<file path="src/rtl/spi_frame_rx.sv">
// SPI mode-0 slave: 7-byte command frames committed atomically to lamp registers.
// Commit is SYNC_STAGES+2 clk after cs_n is first sampled high; strobe-only outputs, no backpressure.
module spi_frame_rx #(
    parameter int         SYNC_STAGES = 2,
    parameter logic [7:0] RST_MODE    = 8'h00,
    parameter logic [7:0] RST_LINT    = 8'h00
) (
    input  logic       clk,
    input  logic       rst_n,
    input  logic       sck,
    input  logic       cs_n,
    input  logic       mosi,
    output logic [7:0] mode,
    output logic [7:0] lint,
    output logic [7:0] color_idx,
    output logic [7:0] red,
    output logic [7:0] green,
    output logic [7:0] blue,
    output logic [7:0] white,
    output logic       frame_stb,
    output logic       frame_err,
    output logic       byte_stb,
    output logic [7:0] rx_byte
);

    typedef enum logic [1:0] {IDLE, RX, COMMIT, DROP} state_t;

    logic [SYNC_STAGES-1:0] sck_sync_q, cs_sync_q, mosi_sync_q, warm_q;
    logic                   sck_s, cs_s, mosi_s;
    logic                   sck_prev_q, cs_prev_q, armed_q;
    logic                   sck_rise_q, cs_rise_q, cs_fall_q, mosi_q;

    state_t      state_q, state_d;
    logic [2:0]  bit_cnt_q, bit_cnt_d;
    logic [2:0]  byte_cnt_q, byte_cnt_d;
    logic [6:0]  shift_q, shift_d;
    logic [7:0]  new_byte;
    logic [7:0]  shadow_q [7];
    logic [7:0]  shadow_d [7];
    logic [7:0]  out_q [7];
    logic [7:0]  out_d [7];
    logic [7:0]  rx_byte_q, rx_byte_d;
    logic        frame_stb_q, frame_stb_d;
    logic        frame_err_q, frame_err_d;
    logic        byte_stb_q, byte_stb_d;

    assign sck_s  = sck_sync_q[SYNC_STAGES-1];
    assign cs_s   = cs_sync_q[SYNC_STAGES-1];
    assign mosi_s = mosi_sync_q[SYNC_STAGES-1];

    // armed_q only sets once a genuine (post-warm-up) high cs_n is seen, so a frame
    // already in progress when reset releases is never picked up mid-way.
    always_ff @(posedge clk or negedge rst_n) begin
        if (!rst_n) begin
            sck_sync_q  <= '0;
            cs_sync_q   <= '1;
            mosi_sync_q <= '0;
            warm_q      <= '0;
            sck_prev_q  <= 1'b0;
            cs_prev_q   <= 1'b1;
            armed_q     <= 1'b0;
            sck_rise_q  <= 1'b0;
            cs_rise_q   <= 1'b0;
            cs_fall_q   <= 1'b0;
            mosi_q      <= 1'b0;
        end else begin
            sck_sync_q  <= {sck_sync_q[SYNC_STAGES-2:0], sck};
            cs_sync_q   <= {cs_sync_q[SYNC_STAGES-2:0], cs_n};
            mosi_sync_q <= {mosi_sync_q[SYNC_STAGES-2:0], mosi};
            warm_q      <= {warm_q[SYNC_STAGES-2:0], 1'b1};
            sck_prev_q  <= sck_s;
            cs_prev_q   <= cs_s;
            armed_q     <= armed_q | (warm_q[SYNC_STAGES-1] & cs_s);
            sck_rise_q  <= sck_s & ~sck_prev_q;
            cs_rise_q   <= cs_s & ~cs_prev_q;
            cs_fall_q   <= armed_q & cs_prev_q & ~cs_s;
            mosi_q      <= mosi_s;
        end
    end

    always_comb begin
        state_d     = state_q;
        bit_cnt_d   = bit_cnt_q;
        byte_cnt_d  = byte_cnt_q;
        shift_d     = shift_q;
        shadow_d    = shadow_q;
        out_d       = out_q;
        rx_byte_d   = rx_byte_q;
        frame_stb_d = 1'b0;
        frame_err_d = 1'b0;
        byte_stb_d  = 1'b0;
        new_byte    = {shift_q, mosi_q};

        case (state_q)
            IDLE: begin
                if (cs_fall_q) begin
                    state_d    = RX;
                    bit_cnt_d  = 3'd0;
                    byte_cnt_d = 3'd0;
                end
            end
            RX: begin
                // cs_n rise takes priority over a coincident sck rise
                if (cs_rise_q) begin
                    if (byte_cnt_q == 3'd7 && bit_cnt_q == 3'd0) begin
                        state_d = COMMIT;
                    end else if (byte_cnt_q == 3'd0 && bit_cnt_q == 3'd0) begin
                        state_d = IDLE;
                    end else begin
                        state_d     = IDLE;
                        frame_err_d = 1'b1;
                    end
                end else if (sck_rise_q) begin
                    if (byte_cnt_q == 3'd7) begin
                        state_d     = DROP;
                        frame_err_d = 1'b1;
                    end else begin
                        shift_d   = new_byte[6:0];
                        bit_cnt_d = bit_cnt_q + 3'd1;
                        if (bit_cnt_q == 3'd7) begin
                            rx_byte_d            = new_byte;
                            shadow_d[byte_cnt_q] = new_byte;
                            byte_stb_d           = 1'b1;
                            byte_cnt_d           = byte_cnt_q + 3'd1;
                        end
                    end
                end
            end
            COMMIT: begin
                out_d       = shadow_q;
                frame_stb_d = 1'b1;
                state_d     = IDLE;
            end
            DROP: begin
                if (cs_rise_q) begin
                    state_d = IDLE;
                end
            end
            default: state_d = IDLE;
        endcase
    end

    always_ff @(posedge clk or negedge rst_n) begin
        if (!rst_n) begin
            state_q     <= IDLE;
            bit_cnt_q   <= 3'd0;
            byte_cnt_q  <= 3'd0;
            shift_q     <= 7'd0;
            rx_byte_q   <= 8'd0;
            frame_stb_q <= 1'b0;
            frame_err_q <= 1'b0;
            byte_stb_q  <= 1'b0;
            for (int i = 0; i < 7; i++) begin
                shadow_q[i] <= 8'd0;
                out_q[i]    <= 8'd0;
            end
            out_q[0] <= RST_MODE;
            out_q[1] <= RST_LINT;
        end else begin
            state_q     <= state_d;
            bit_cnt_q   <= bit_cnt_d;
            byte_cnt_q  <= byte_cnt_d;
            shift_q     <= shift_d;
            rx_byte_q   <= rx_byte_d;
            frame_stb_q <= frame_stb_d;
            frame_err_q <= frame_err_d;
            byte_stb_q  <= byte_stb_d;
            shadow_q    <= shadow_d;
            out_q       <= out_d;
        end
    end

    assign mode      = out_q[0];
    assign lint      = out_q[1];
    assign color_idx = out_q[2];
    assign red       = out_q[3];
    assign green     = out_q[4];
    assign blue      = out_q[5];
    assign white     = out_q[6];
    assign frame_stb = frame_stb_q;
    assign frame_err = frame_err_q;
    assign byte_stb  = byte_stb_q;
    assign rx_byte   = rx_byte_q;

endmodule
</file>
<file path="config.mk">
export PLATFORM = asap7
export DESIGN_NAME = spi_frame_rx
export DESIGN_NICKNAME = d
export VERILOG_FILES = /design/src/rtl/spi_frame_rx.sv
export SDC_FILE = /design/constraint.sdc
export NUM_CORES = 1
export LEC_CHECK = 0
export BUFFER_PORTS_ARGS = -buffer_cell BUFx2_ASAP7_75t_R
export CELL_PAD_IN_SITES_DETAIL_PLACEMENT = 1
export CELL_PAD_IN_SITES_GLOBAL_PLACEMENT = 1
export CORE_MARGIN = 1.2
export CORE_UTILIZATION = 53
export CORNER = TC
export DETAILED_ROUTE_END_ITERATION = 6
export GPL_TIMING_DRIVEN = 0
export PLACE_DENSITY = 0.94
export SYNTH_ARGS = -nofsm -noshare
export SYNTH_HDL_FRONTEND = slang
export SYNTH_SLANG_ARGS = --single-unit
</file>
<file path="constraint.sdc">
# times in ps, capacitances in fF
create_clock -name clk -period 678 [get_ports clk]
set_input_delay 203.4 -clock clk [delete_from_list [all_inputs] [get_ports clk]]
set_output_delay 203.4 -clock clk [all_outputs]
set_load 1 [all_outputs]
</file>
Word level (Yosys, flattened, before mapping)
Cells that the tools add are included.
Widths: inputs -> output; s select.
{"block": "classes", "mul": 0, "order_cmp": 2, "reduce_logical": 12, "bitwise_logic": 12, "add_sub_neg": 2, "shifts": 0, "mux": 32, "n_div": 0, "n_eq_ne": 13}
{"op": "$bwmux 56", "n": 1}
{"op": "$demux 8 s3", "n": 1}
{"op": "$mux 3", "n": 8}
{"op": "$mux 1", "n": 12}
{"op": "$mux 2", "n": 6}
{"op": "$ne 2x2->1 const B", "n": 6}
{"op": "$pmux 3 s2", "n": 2}
{"op": "$reduce_and 5->1", "n": 2}
{"op": "$mux 8", "n": 1}
{"op": "$pmux 2 s4", "n": 1}
{"op": "$reduce_and 4->1", "n": 2}
{"op": "$add 3x1->3 const B", "n": 2}
{"op": "$eq 3x3->1 const B", "n": 2}
{"op": "$logic_not 3->1", "n": 2}
{"op": "$ne 3x3->1 const B", "n": 2}
{"op": "$reduce_and 6->1", "n": 1}
{"op": "$and 1x1->1", "n": 5}
{"op": "$not 1->1", "n": 5}
{"op": "$eq 2x2->1 const B", "n": 2}
{"op": "$ge 4x4->1 const B", "n": 1}
{"op": "$lt 4x1->1 const B", "n": 1}
{"op": "$not 3->4", "n": 1}
{"op": "$logic_and 1x1->1", "n": 3}
{"op": "$eq 2x1->1 const B", "n": 1}
{"op": "3 further kinds", "n": 3}
{"block": "totals", "memories": 0, "latchBits": 0, "ramBits": 0, "romBits": 0, "output_inout_bits": 67, "inputBits": 5, "elab_cells": 106, "regBits": 153}

Depth between registers and ports, before layout
Gate-level depths: netlist of the first run.
{"block": "depth", "depth_word": 6, "ltp_mapped": 6, "ltp_nobuf": 4}

Least setup slack after synthesis of the first run
No wires, ideal clock.
{"block": "synth_timing", "path_type": "register to register", "startpoint": "register bit_cnt_q[1]", "endpoint": "register shadow_q[40] (netlist bit)", "path_stages_with_launch": 6, "synth_period_minus_slack_ps": 280.7, "setup_time_ps": 24.0, "n_path_buf": 1, "t_arrival_ps": 256.8, "t_required_ps": 654.0, "path_slack_ps": 397.3, "path_cell_list": "DFFASRHQNx1 > OR3x1 > OR5x2 > OR3x1 > BUFx3 > AOI21x1"}
{"block": "synth_between", "elab_chain_cells": 2}
{"element": "start, declared", "line_no": "34", "source": "logic [2:0] bit_cnt_q, bit_cnt_d;"}
{"element": "start signal, assigned", "line_no": "161", "source": "bit_cnt_q <= bit_cnt_d;"}
{"element": "$eq 3x3->1", "line_no": "120", "source": "if (bit_cnt_q == 3'd7) begin"}
{"element": "$reduce_and 5->1 (no line)"}
{"element": "end signal, assigned", "line_no": "168", "source": "shadow_q <= shadow_d;"}
{"element": "end, declared", "line_no": "38", "source": "logic [7:0] shadow_q [7];"}
Every way passes these cells.
A chain may end at the register's enable or synchronous reset.

Final worst setup path of the first run
{"block": "layout_timing", "startpoint": "register out_q, in the netlist red[0]", "endpoint": "output port red[0]"}
{"element": "start, declared", "line_no": "40", "source": "logic [7:0] out_q [7];"}
{"element": "start signal, assigned", "line_no": "169", "source": "out_q <= out_d;"}
{"element": "end, declared", "line_no": "16", "source": "output logic [7:0] red,"}
No word-level cell between the ends.

==> impl_metrics.csv, run 1 <==
group,metric,value,unit
worst_setup_path,crit_arrival,182,ps
hold_path,whs_path_depth,1,
finish,final_nets,867,
timing,timing.final.crit_share,56.8,%
routing,vias_per_cell,6.80,
clock_tree,cts_resized,0,
timing,worst_slew_pin_slew,116,ps
clock_tree,cts_tree,"built",
logic_synthesis,ys_types,25,
grt,grt_overflow,0,
timing,hold_viol_final,0,
logic_synthesis,synthArstFlopShare,100,%
timing,min_period,385,ps
grt,grt_use_m2,22.3,%
pwr,powerDensity,4090,nW/um^2
status,run_status,"completed",
logic_synthesis,syn_inst,616,
logic_synthesis,synthXorXnorAreaFrac,0,%
grt,grt_start_max_net_pins,61,
finish,area_growth,21.8,%
logic_synthesis,synthSimpleGateAreaFrac,14.7,%
logic_synthesis,synth_comb_area_leader,"compound AO/OA/AOI/OAI gates",
timing,rsz0062_at_grt,"no",
logic_synthesis,yosysWarnings,1,
logic_synthesis,synth_area,97.3,sq um
floorplan,core,179,sq um
routing,wire_per_inst,2.23,um
logic_synthesis,synth_fa_ha_area_share,0,%
worst_setup_path,r2r_cells,5,
routing,first_iter_violations,168,
logic_synthesis,synth_top_area_cell,"DFFASRHQNx1",
clock_tree,clk_pin_slew,17,ps
timing,fmax,2.60,GHz
worst_setup_path,cpPeakStageDelay,56,ps
grt,m4_usage,2.67,%
logic_synthesis,synth_most_common_cell,"DFFASRHQNx1",
timing,hold_slack,41.8,ps
run,max_cap_viol_count,0,
clock_tree,numCtsBuffers,17,
clock_tree,postCtsSetupBuffers,0,
floorplan,die_y,15.9,um
worst_setup_path,path_max_fanout,2,
clock_tree,cts.sink_count,153,
routing,drc,0,
clock_tree,cts_root_buf,"BUFx4",
grt,grt_pass1_vias,6461,
logic_synthesis,synth-main-ff-cell,"DFFASRHQNx1",
routing,dr.pass1.iters,5,
routing,routed_wl,2170,um
logic_synthesis,yosys-top-cells-area,"DFFASRHQNx1 60%, OA21x2 11%, INVx1 4.9%",
hold_path,hold_class,"reg2reg",
placed_design,port_buffers,71,
logic_synthesis,synth_compound_area_share,17.3,%
timing,fin_tns_setup,0,ps
grt,grtUsagem3,25.0,%
worst_setup_path,crit_type,"reg2out",
floorplan,dieArea,254,sq um
worst_setup_path,crit_chain,"INVx1 -> BUFx2",
clock_tree,clk_path_buf_depth,2,
worst_setup_path,critPathRequiredTime,475,ps
clock_tree,h-tree-depth,4,
logic_synthesis,yosysTopAreaCellShare,59.6,%
floorplan,ioPinCount,72,
floorplan,die_w,15.9,um
finish,drive_gt1_share,30.4,%
worst_setup_path,slowest_stage,"DFFASRHQNx1",
logic_synthesis,avgSynthCellArea,0.158,sq um
placed_design,dp_hpwl,1540,um
floorplan,initial_core_util,54.5,%
clock_tree,cts_hold_buf,0,
timing,setup_viol,0,
finish,final.fill_count,1311,
logic_synthesis,yosysSeqAreaShare,59.6,%
timing,final_max_slew_viol_count,0,
pwr,power.leakage,93.5,nW
routing,antenna_left,0,
logic_synthesis,synth_seq_cells,153,
floorplan,fp-row-count,49,
timing,finClkSkew,5.58,ps
routing,dr_total_vias,6613,
grt,grt_busiest_layer,"M3",
placed_design,routabilityCongestion,0.574,
grt,grt_pass1_wl,3450,um
worst_setup_path,worst_setup_path_start_kind,"register",
finish,antenna_cells,0,
grt,grt_usage,10.9,%
pwr,ir_worst_vdd,1.76,mV
timing,relSlewSlack,63.6,%
logic_synthesis,yosys-top-cells-count,"153 x DFFASRHQNx1, 109 x INVx1, 106 x OA21x2",
worst_setup_path,end_kind,"primary output",
clock_tree,clk_latency,85,ps
==> per-stage QoR <==
stage,setup WS [ps],area (sq um),std cells,util [%],power (mW)
after floorplan,397,104,769,-,0.225
after global placement,103,112,938,62.7,0.242
after detailed placement,365,113,941,63.5,0.246
after CTS,291,118,973,66.3,0.485
after global routing,284,118,973,66.3,0.498
final,293,118,973,66.3,0.485
==> sequential cells by signal, summed over array words and instances, names as in the netlist, 3 cells and up <==
| name | cells |
|---|---|
| bit_cnt_q | 3 |
| blue | 8 |
| byte_cnt_q | 3 |
| color_idx | 8 |
| green | 8 |
| lint | 8 |
| mode | 8 |
| red | 8 |
| rx_byte | 8 |
| shadow_q | 56 |
| shift_q | 7 |
| white | 8 |
==> worst max-delay path, delay by kind of cell (launching register included) <==
| kind | cells | cell delay (ps) |
|---|---|---|
| buffers and inverters | 2 | 42 |
| DFF | 1 | 56 |
==> layout make-up <==
| class | count | area (sq um) | area share (%) |
|---|---|---|---|
| multi-input cells | 310 | 31.1 | 26.3 |
| tie cells | 154 | 6.74 | 5.69 |
| clock inverters | 9 | 0.744 | 0.628 |
| clock buffers | 23 | 4.37 | 3.69 |
| well taps | 98 | 2.86 | 2.41 |
| repair buffers | 74 | 6.52 | 5.50 |
| plain buffers | 43 | 3.37 | 2.84 |
| flip-flops and latches | 153 | 58.0 | 49.0 |
| inverters | 109 | 4.77 | 4.02 |
==> power breakdown <==
group	total [mW]	switching (mW)	internal, mW	leakage (nW)
logic	0.0655	0.0467	0.0187	63.9
clock network	0.241	0.104	0.137	7.27
registers	0.178	0.00775	0.170	22.4
total	0.485	0.158	0.326	93.5
==> path summary, 6_finish.rpt <==
path                                start      endpoint  slack, ps
setup / recovery                   red[0]        red[0]        293
hold / removal             mosi_sync_q[1]        mosi_q         42
setup reg to reg               state_q[0]  shadow_q[12]        365
hold reg to reg            mosi_sync_q[1]        mosi_q         42
max in group asynchronous           rst_n  cs_sync_q[0]        440
min in group asynchronous           rst_n      white[3]        141
==> logic make-up (layout without fill, tap and decap cells) <==
logic type,Yosys count,after routing
AO/OA/AOI/OAI,159,159
flip-flops,153,153
buffers and inverters,152,258
AND/OR/NAND/NOR,151,151
other,1,154
==> metal layers <==
metal	vias to the layer above	routed length [um]	part of all wire, %
M5	0	61	2.8
M3	428	1230	56
M4	71	200	9.2
M1	2347	-	-
M7	-	0	0
M6	0	0	0
M2	3767	687	32
==> placed cells by master (no fill, tap or decap), drive strengths merged <==
master	count
OR3	34
NAND2	51
TIEHI	154
OA21	106
OR4	16
AND4	19
AND2	7
AO22	1
AND5	2
OAI21	2
AOI21	40
OA211	2
DFFASRHQN	153
AND3	15
OR5	3
AO32	2
AO21	6
INV	118
NOR3	3
BUF	140
NOR2	1
Power figures use the tool's default switching activity.
==> run 2, diff against run 1 <==
Settings changed: ABC_AREA from default to 1, CORE_UTILIZATION 53 to 49, PLACE_DENSITY 0.94 to 0.88.
Clock period 678 ps to 400 ps, I/O delays scaled along.
==> run 2 against run 1 <==
Against the previous run: global-route usage shrank 2.1 points; flip-flop and latch count is the same; wire length shrank 3.9%; die area grew 19%; non-clock buffer count shrank 8; sequential power grew 100%; combinational power grew to 5.6 times the previous value; count of clock-buffer cells in the layout grew 1; critical endpoint is now white[7].
==> impl_metrics.csv, run 2 <==
group,metric,value,unit
finish,area_growth,19.7,%
hold_path,whs_path_depth,1,
logic_synthesis,synth_area,110,sq um
finish,largest-register,"shadow_q",
grt,grt_usage,8.80,%
routing,route.m4.wl,122,um
routing,first_iter_violations,140,
clock_tree,postCtsSetupBuffers,0,
floorplan,die_w,17.4,um
logic_synthesis,yosysWarnings,1,
clock_tree,numCtsBuffers,17,
timing,timing.final.crit_share,77.3,%
logic_synthesis,synth_most_common_cell,"DFFASRHQNx1",
placed_design,dp_hpwl,1490,um
grt,grt_start_max_net_pins,49,
logic_synthesis,ys_types,23,
worst_setup_path,cpPeakStageDelay,70,ps
finish,multi_input_area,40.1,sq um
routing,wire_per_inst,1.91,um
grt,grt_pass1_wl,3390,um
hold_path,hold_path.startpoint,"cs_n",
worst_setup_path,worst_setup_path_start_kind,"register",
finish,layout_commonest_cell,"TIEHIx1",
timing,fmax,3.23,GHz
timing,final_max_slew_viol_count,0,
clock_tree,h-tree-depth,4,
worst_setup_path,crit_chain,"INVx1 -> BUFx2",
routing,dr_total_vias,6734,
logic_synthesis,yosys-top-cells-area,"DFFASRHQNx1 53%, NAND3x1 8.3%, OAI21x1 8.1%",
floorplan,fp-row-count,54,
grt,grt_pass1_vias,6631,
floorplan,ioPinCount,72,
clock_tree,clk_path_buf_depth,2,
grt,grt_overflow,0,
clock_tree,cts.sink_count,153,
worst_setup_path,crit_arrival,189,ps
routing,wl_m3,1140,um
logic_synthesis,syn_inst,727,
hold_path,hold_class,"in2reg",
worst_setup_path,reg2reg_from,"state_q[0]",
logic_synthesis,synthArstFlopShare,100,%
logic_synthesis,avgSynthCellArea,0.151,sq um
worst_setup_path,r2r_cells,8,
routing,vias_per_cell,6.16,
floorplan,dieArea,302,sq um
routing,wl_m2,774,um
timing,finClkSkew,5.69,ps
floorplan,core,217,sq um
routing,drc,0,
worst_setup_path,end_kind,"primary output",
finish,seq_area,58.0,sq um
floorplan,initial_core_util,50.6,%
worst_setup_path,slowest_stage,"DFFASRHQNx1",
logic_synthesis,yosysTopAreaCellShare,52.8,%
finish,post-route-util,60.5,%
clock_tree,cts_tree,"built",
logic_synthesis,synth_top_area_cell,"DFFASRHQNx1",
logic_synthesis,synth-main-ff-cell,"DFFASRHQNx1",
routing,routed_wl,2090,um
worst_setup_path,path_max_fanout,2,
routing,highest_layer,"M5",
finish,final_nets,978,
timing,hold_viol_final,0,
timing,relSlewSlack,62.1,%
pwr,ir_worst_vdd,3.16,mV
logic_synthesis,synth_seq_cells,153,
placed_design,dpl_cell_area,126,sq um
clock_tree,cts_resized,0,
worst_setup_path,crit_type,"reg2out",
pwr,powerDensity,8690,nW/um^2
worst_setup_path,critPathRequiredTime,280,ps
finish,drive_gt1_share,16.6,%
pwr,power.leakage,96.7,nW
clock_tree,clk_pin_slew,16,ps
routing,dr.pass1.iters,3,
finish,fin_area,132,sq um
worst_setup_path,r2r_slack,91,ps
clock_tree,cts_hold_buf,0,
timing,rsz0062_at_grt,"no",
logic_synthesis,yosys-top-cells-count,"153 x DFFASRHQNx1, 149 x INVx1, 80 x NAND2x1",
placed_design,port_buffers,71,
hold_path,hold_end,"cs_sync_q[0]",
clock_tree,clk_latency,84,ps
finish,final_cell_mix,"154 x TIEHIx1, 153 x DFFASRHQNx1, 149 x INVx1",
timing,min_period,309,ps
timing,setup_viol,0,
logic_synthesis,yosysSeqAreaShare,52.8,%
timing,worst_slew_pin_slew,121,ps
finish,antenna_cells,0,
finish,final.fill_count,1540,
floorplan,die_y,17.4,um
routing,antenna_left,0,
run,max_cap_viol_count,0,
worst_setup_path,worstReg2RegEnd,"shadow_q[23]",
status,run_status,"completed",
finish,largest_register_ffs,56,
clock_tree,cts_root_buf,"BUFx4",
placed_design,routabilityCongestion,0.549,
## run 2: cell types whose count changed in the layout (fill, tap and decap cells not counted), sizes merged, moves of 19 or more
cell   change
NAND3     +57
OA21     -104
INV       +52
AO21      +63
OAI21     +74
OR3       -34
NAND2     +32
AOI21     -39
AND4      -19
NOR2      +73
## run 2: worst max-delay path: cells and delay by family, from the launching register on
family	cells	cell delay, ps
DFF	1	70
buffers and inverters	2	37
## run 2: worst max path at each step
| stage | depth (start not counted) | startpoint | endpoint |
|---|---|---|---|
| 6_report | 2 | white[7] | white[7] |
| 5_1_grt | 8 | state_q[0] | shadow_q[23] |
| 4_1_cts | 2 | white[7] | white[7] |
| 3_5_place_dp | 8 | state_q[0] | shadow_q[23] |
| 3_3_place_gp | 1 | rst_n | cs_prev_q |
| 2_1_floorplan | 8 | state_q[0] | shadow_q[15] |
## run 2: cell type report
| cell class | count | share of cell area, % |
|---|---|---|
| sequential | 153 | 44.1 |
| buffer | 35 | 3.35 |
| inverter | 162 | 5.63 |
| tie | 154 | 5.12 |
| clock buffer | 24 | 3.50 |
| multi-input combinational | 376 | 30.5 |
| timing repair buffer | 74 | 4.95 |
| clock inverter | 8 | 0.510 |
| tap | 108 | 2.39 |
## run 2: kinds of logic (layout without fill, tap and decap cells)
| family | count (synthesis) | in the layout | share of synthesized area (%) |
|---|---|---|---|
| buffers and inverters | 197 | 303 | 10.7 |
| other | 1 | 154 | 0.0398 |
| AO/OA/AOI/OAI | 149 | 149 | 14.0 |
| flip-flops | 153 | 153 | 52.8 |
| AND/OR/NAND/NOR | 227 | 227 | 22.5 |
## run 2: where the power goes
| group | switching (mW) | internal, mW |
|---|---|---|
| sequential | 0.0282 | 0.331 |
| clock | 0.174 | 0.244 |
| combinational | 0.268 | 0.0977 |
## run 2: per-layer routing
layer / track usage [%] / up-vias
M1: - / 2549
M2: 19.2 / 3825
M3: 19.4 / 300
M4: 1.85 / 60
M5: 2.16 / 0
M6: 0 / 0
M7: 0 / -
## run 2: per-stage QoR
| step | setup slack (ps) | hold WS [ps] | cells | power (mW) | setup TNS (ps) |
|---|---|---|---|---|---|
| 6_report | 90.7 | 36.5 | 1094 | 1.14 | 0 |
| 5_1_grt | 78.4 | 30.6 | 1094 | 1.18 | 0 |
| 4_1_cts | 87.5 | 34.1 | 1094 | 1.15 | 0 |
| 3_5_place_dp | 91.2 | 47.8 | 1062 | 0.731 | 0 |
| 3_3_place_gp | -97.3 | 47.4 | 1059 | 0.723 | -292 |
| 2_1_floorplan | 122 | 46.6 | 880 | 0.658 | 0 |
==> run 3, diff against run 2 <==
Clock period 400 ps to 310 ps, I/O delays scaled along.
==> run 3 against run 2 <==
Against the previous run: combinational power up 31%; non-clock buffer count up 2; count of clock-buffer cells in the layout unchanged; global-route usage unchanged; total power up 30%; critical path depth up 5; die area unchanged; flip-flop and latch count unchanged; clock power up 29%; cell area up 0.19%; critical path type is now reg2reg; critical endpoint is now shadow_q[46]; largest cell class unchanged; highest routed layer unchanged.
==> impl_metrics.csv, run 3 (synthesis gave the netlist of run 2 again) <==
group,metric,value,unit
hold_path,hold_path.startpoint,"cs_n",
timing,worst_slew_pin_slew,121,ps
grt,grt_usage,8.80,%
floorplan,dieArea,302,sq um
timing,setup_viol,0,
clock_tree,cts_tree,"built",
clock_tree,h-tree-depth,4,
floorplan,ioPinCount,72,
routing,antenna_left,0,
pwr,switchingPower,609,uW
pwr,p_int,873,uW
grt,grt_use_m2,19.2,%
placed_design,routabilityCongestion,0.549,
finish,multi_input_area,40.1,sq um
grt,m4_usage,1.85,%
routing,first_iter_violations,136,
finish,seq_area,58.0,sq um
finish,final_cell_mix,"154 x TIEHIx1, 153 x DFFASRHQNx1, 149 x INVx1",
finish,antenna_cells,0,
finish,layout_commonest_cell,"TIEHIx1",
floorplan,die_y,17.4,um
routing,routed_wl,2100,um
finish,drive_gt1_share,16.8,%
timing,hold_viol_final,0,
worst_setup_path,critPathRequiredTime,372,ps
clock_tree,cts_root_buf,"BUFx4",
timing,min_period,300,ps
placed_design,port_buffers,71,
pwr,clock_power_share,36.4,%
clock_tree,numCtsBuffers,17,
routing,vias_per_cell,6.15,
floorplan,core,217,sq um
clock_tree,clk_latency,84,ps
floorplan,die_w,17.4,um
routing,dr.pass1.iters,3,
grt,grt_busiest_layer,"M3",
timing,rsz0062_at_grt,"no",
worst_setup_path,path_max_fanout,10,
timing,hold_slack,9.52,ps
floorplan,initial_core_util,50.6,%
timing,final_max_slew_viol_count,0,
pwr,ir_worst_vdd,4.09,mV
finish,area_growth,19.9,%
worst_setup_path,worst_setup_path_start_kind,"register",
status,run_status,"completed",
hold_path,hold_class,"in2reg",
floorplan,fp-row-count,54,
finish,final.fill_count,1539,
placed_design,dp_hpwl,1490,um
worst_setup_path,reg2reg_from,"state_q[0]",
finish,largest_register_ffs,56,
worst_setup_path,crit_type,"reg2reg",
run,max_cap_viol_count,0,
grt,grt_pass1_wl,3390,um
clock_tree,clk_path_buf_depth,2,
worst_setup_path,crit_start,"state_q[0]",
grt,grt_pass1_vias,6631,
timing,fmax,3.34,GHz
pwr,combPwrFrac,32.4,%
worst_setup_path,end_kind,"register",
pwr,switching_share,41.1,%
routing,wire_per_inst,1.91,um
finish,largest-register,"shadow_q",
clock_tree,clk_pin_slew,16,ps
pwr,finalPower,1.48,mW
pwr,seqPwrFrac,31.2,%
timing,timing.final.crit_share,96.7,%
timing,relSlewSlack,62.2,%
pwr,powerDensity,11200,nW/um^2
finish,final_nets,980,
grt,grt_overflow,0,
grt,grtUsagem3,19.4,%
pwr,power.leakage,97.2,nW
routing,dr_total_vias,6743,
worst_setup_path,crit_arrival,362,ps
grt,grt_start_max_net_pins,49,
clock_tree,cts.sink_count,153,
timing,finClkSkew,5.48,ps
routing,drc,0,
-- run 3: cell count changes in the layout (fill, tap and decap cells not counted) --
cell | previous run | this run
BUFx6f | 3 | 4
BUFx2 | 87 | 86
BUFx3 | 8 | 10
-- run 3: area by class of cell --
type,instances,area share [%]
buffer,35,3.35
clock buffer,24,3.50
clock inverter,8,0.509
inverter,162,5.62
multi-input combinational,376,30.4
sequential,153,44.0
tap,108,2.39
tie,154,5.11
timing repair buffer,76,5.12
-- run 3: worst paths after layout --
| path | end | cells past startpoint | slack [ps] |
|---|---|---|---|
| max | shadow_q[46] | 7 | 10 |
| min | cs_sync_q[0] | 1 | 10 |
| max reg2reg | shadow_q[46] | 7 | 10 |
| min reg2reg | cs_sync_q[1] | 1 | 45 |
| max in group asynchronous | shadow_q[32] | 3 | 172 |
| min in group asynchronous | rx_byte[1] | 1 | 12 |
-- run 3: layer usage --
layer	wire, um	vias up
M7	0	-
M5	49	0
M4	123	60
M6	0	0
M3	1150	311
M2	772	3819
M1	-	2553
-- run 3: metrics by stage --
stage                     TNS [ps]  cell area (sq um)  utilization [%]  std cells  worst slack, ps
after floorplan                  0                117                -        880             31.6
after global placement       -8504                125             57.5       1059             -160
after detailed placement         0                126             58.1       1062             1.16
after CTS                        0                132             60.5       1094             1.10
after global routing             0                132             60.7       1096            0.968
final                            0                132             60.7       1096             10.3
-- run 3: critical path: stages (launching register included) --
cell	delay, ps
DFFASRHQNx1	75
BUFx6f	28
NOR2x2	20
NAND2x2	19
NOR3x2	58
BUFx12f	39
NAND3x1	14
NAND2x1	15
-- run 3: what timing repair did --
item	4_1_cts	5_1_grt
hold buffers	0	0
gates resized for setup	0	1
setup buffers	0	2
endpoints found under the setup margin	0	31
-- run 3: power by group through the flow --
stage	sequential [mW]	clock (mW)	combinational (mW)
2_1_floorplan	0.469	0	0.380
3_3_place_gp	0.472	0	0.461
3_5_place_dp	0.473	0	0.471
4_1_cts	0.464	0.545	0.474
5_1_grt	0.465	0.565	0.502
6_report	0.462	0.539	0.480
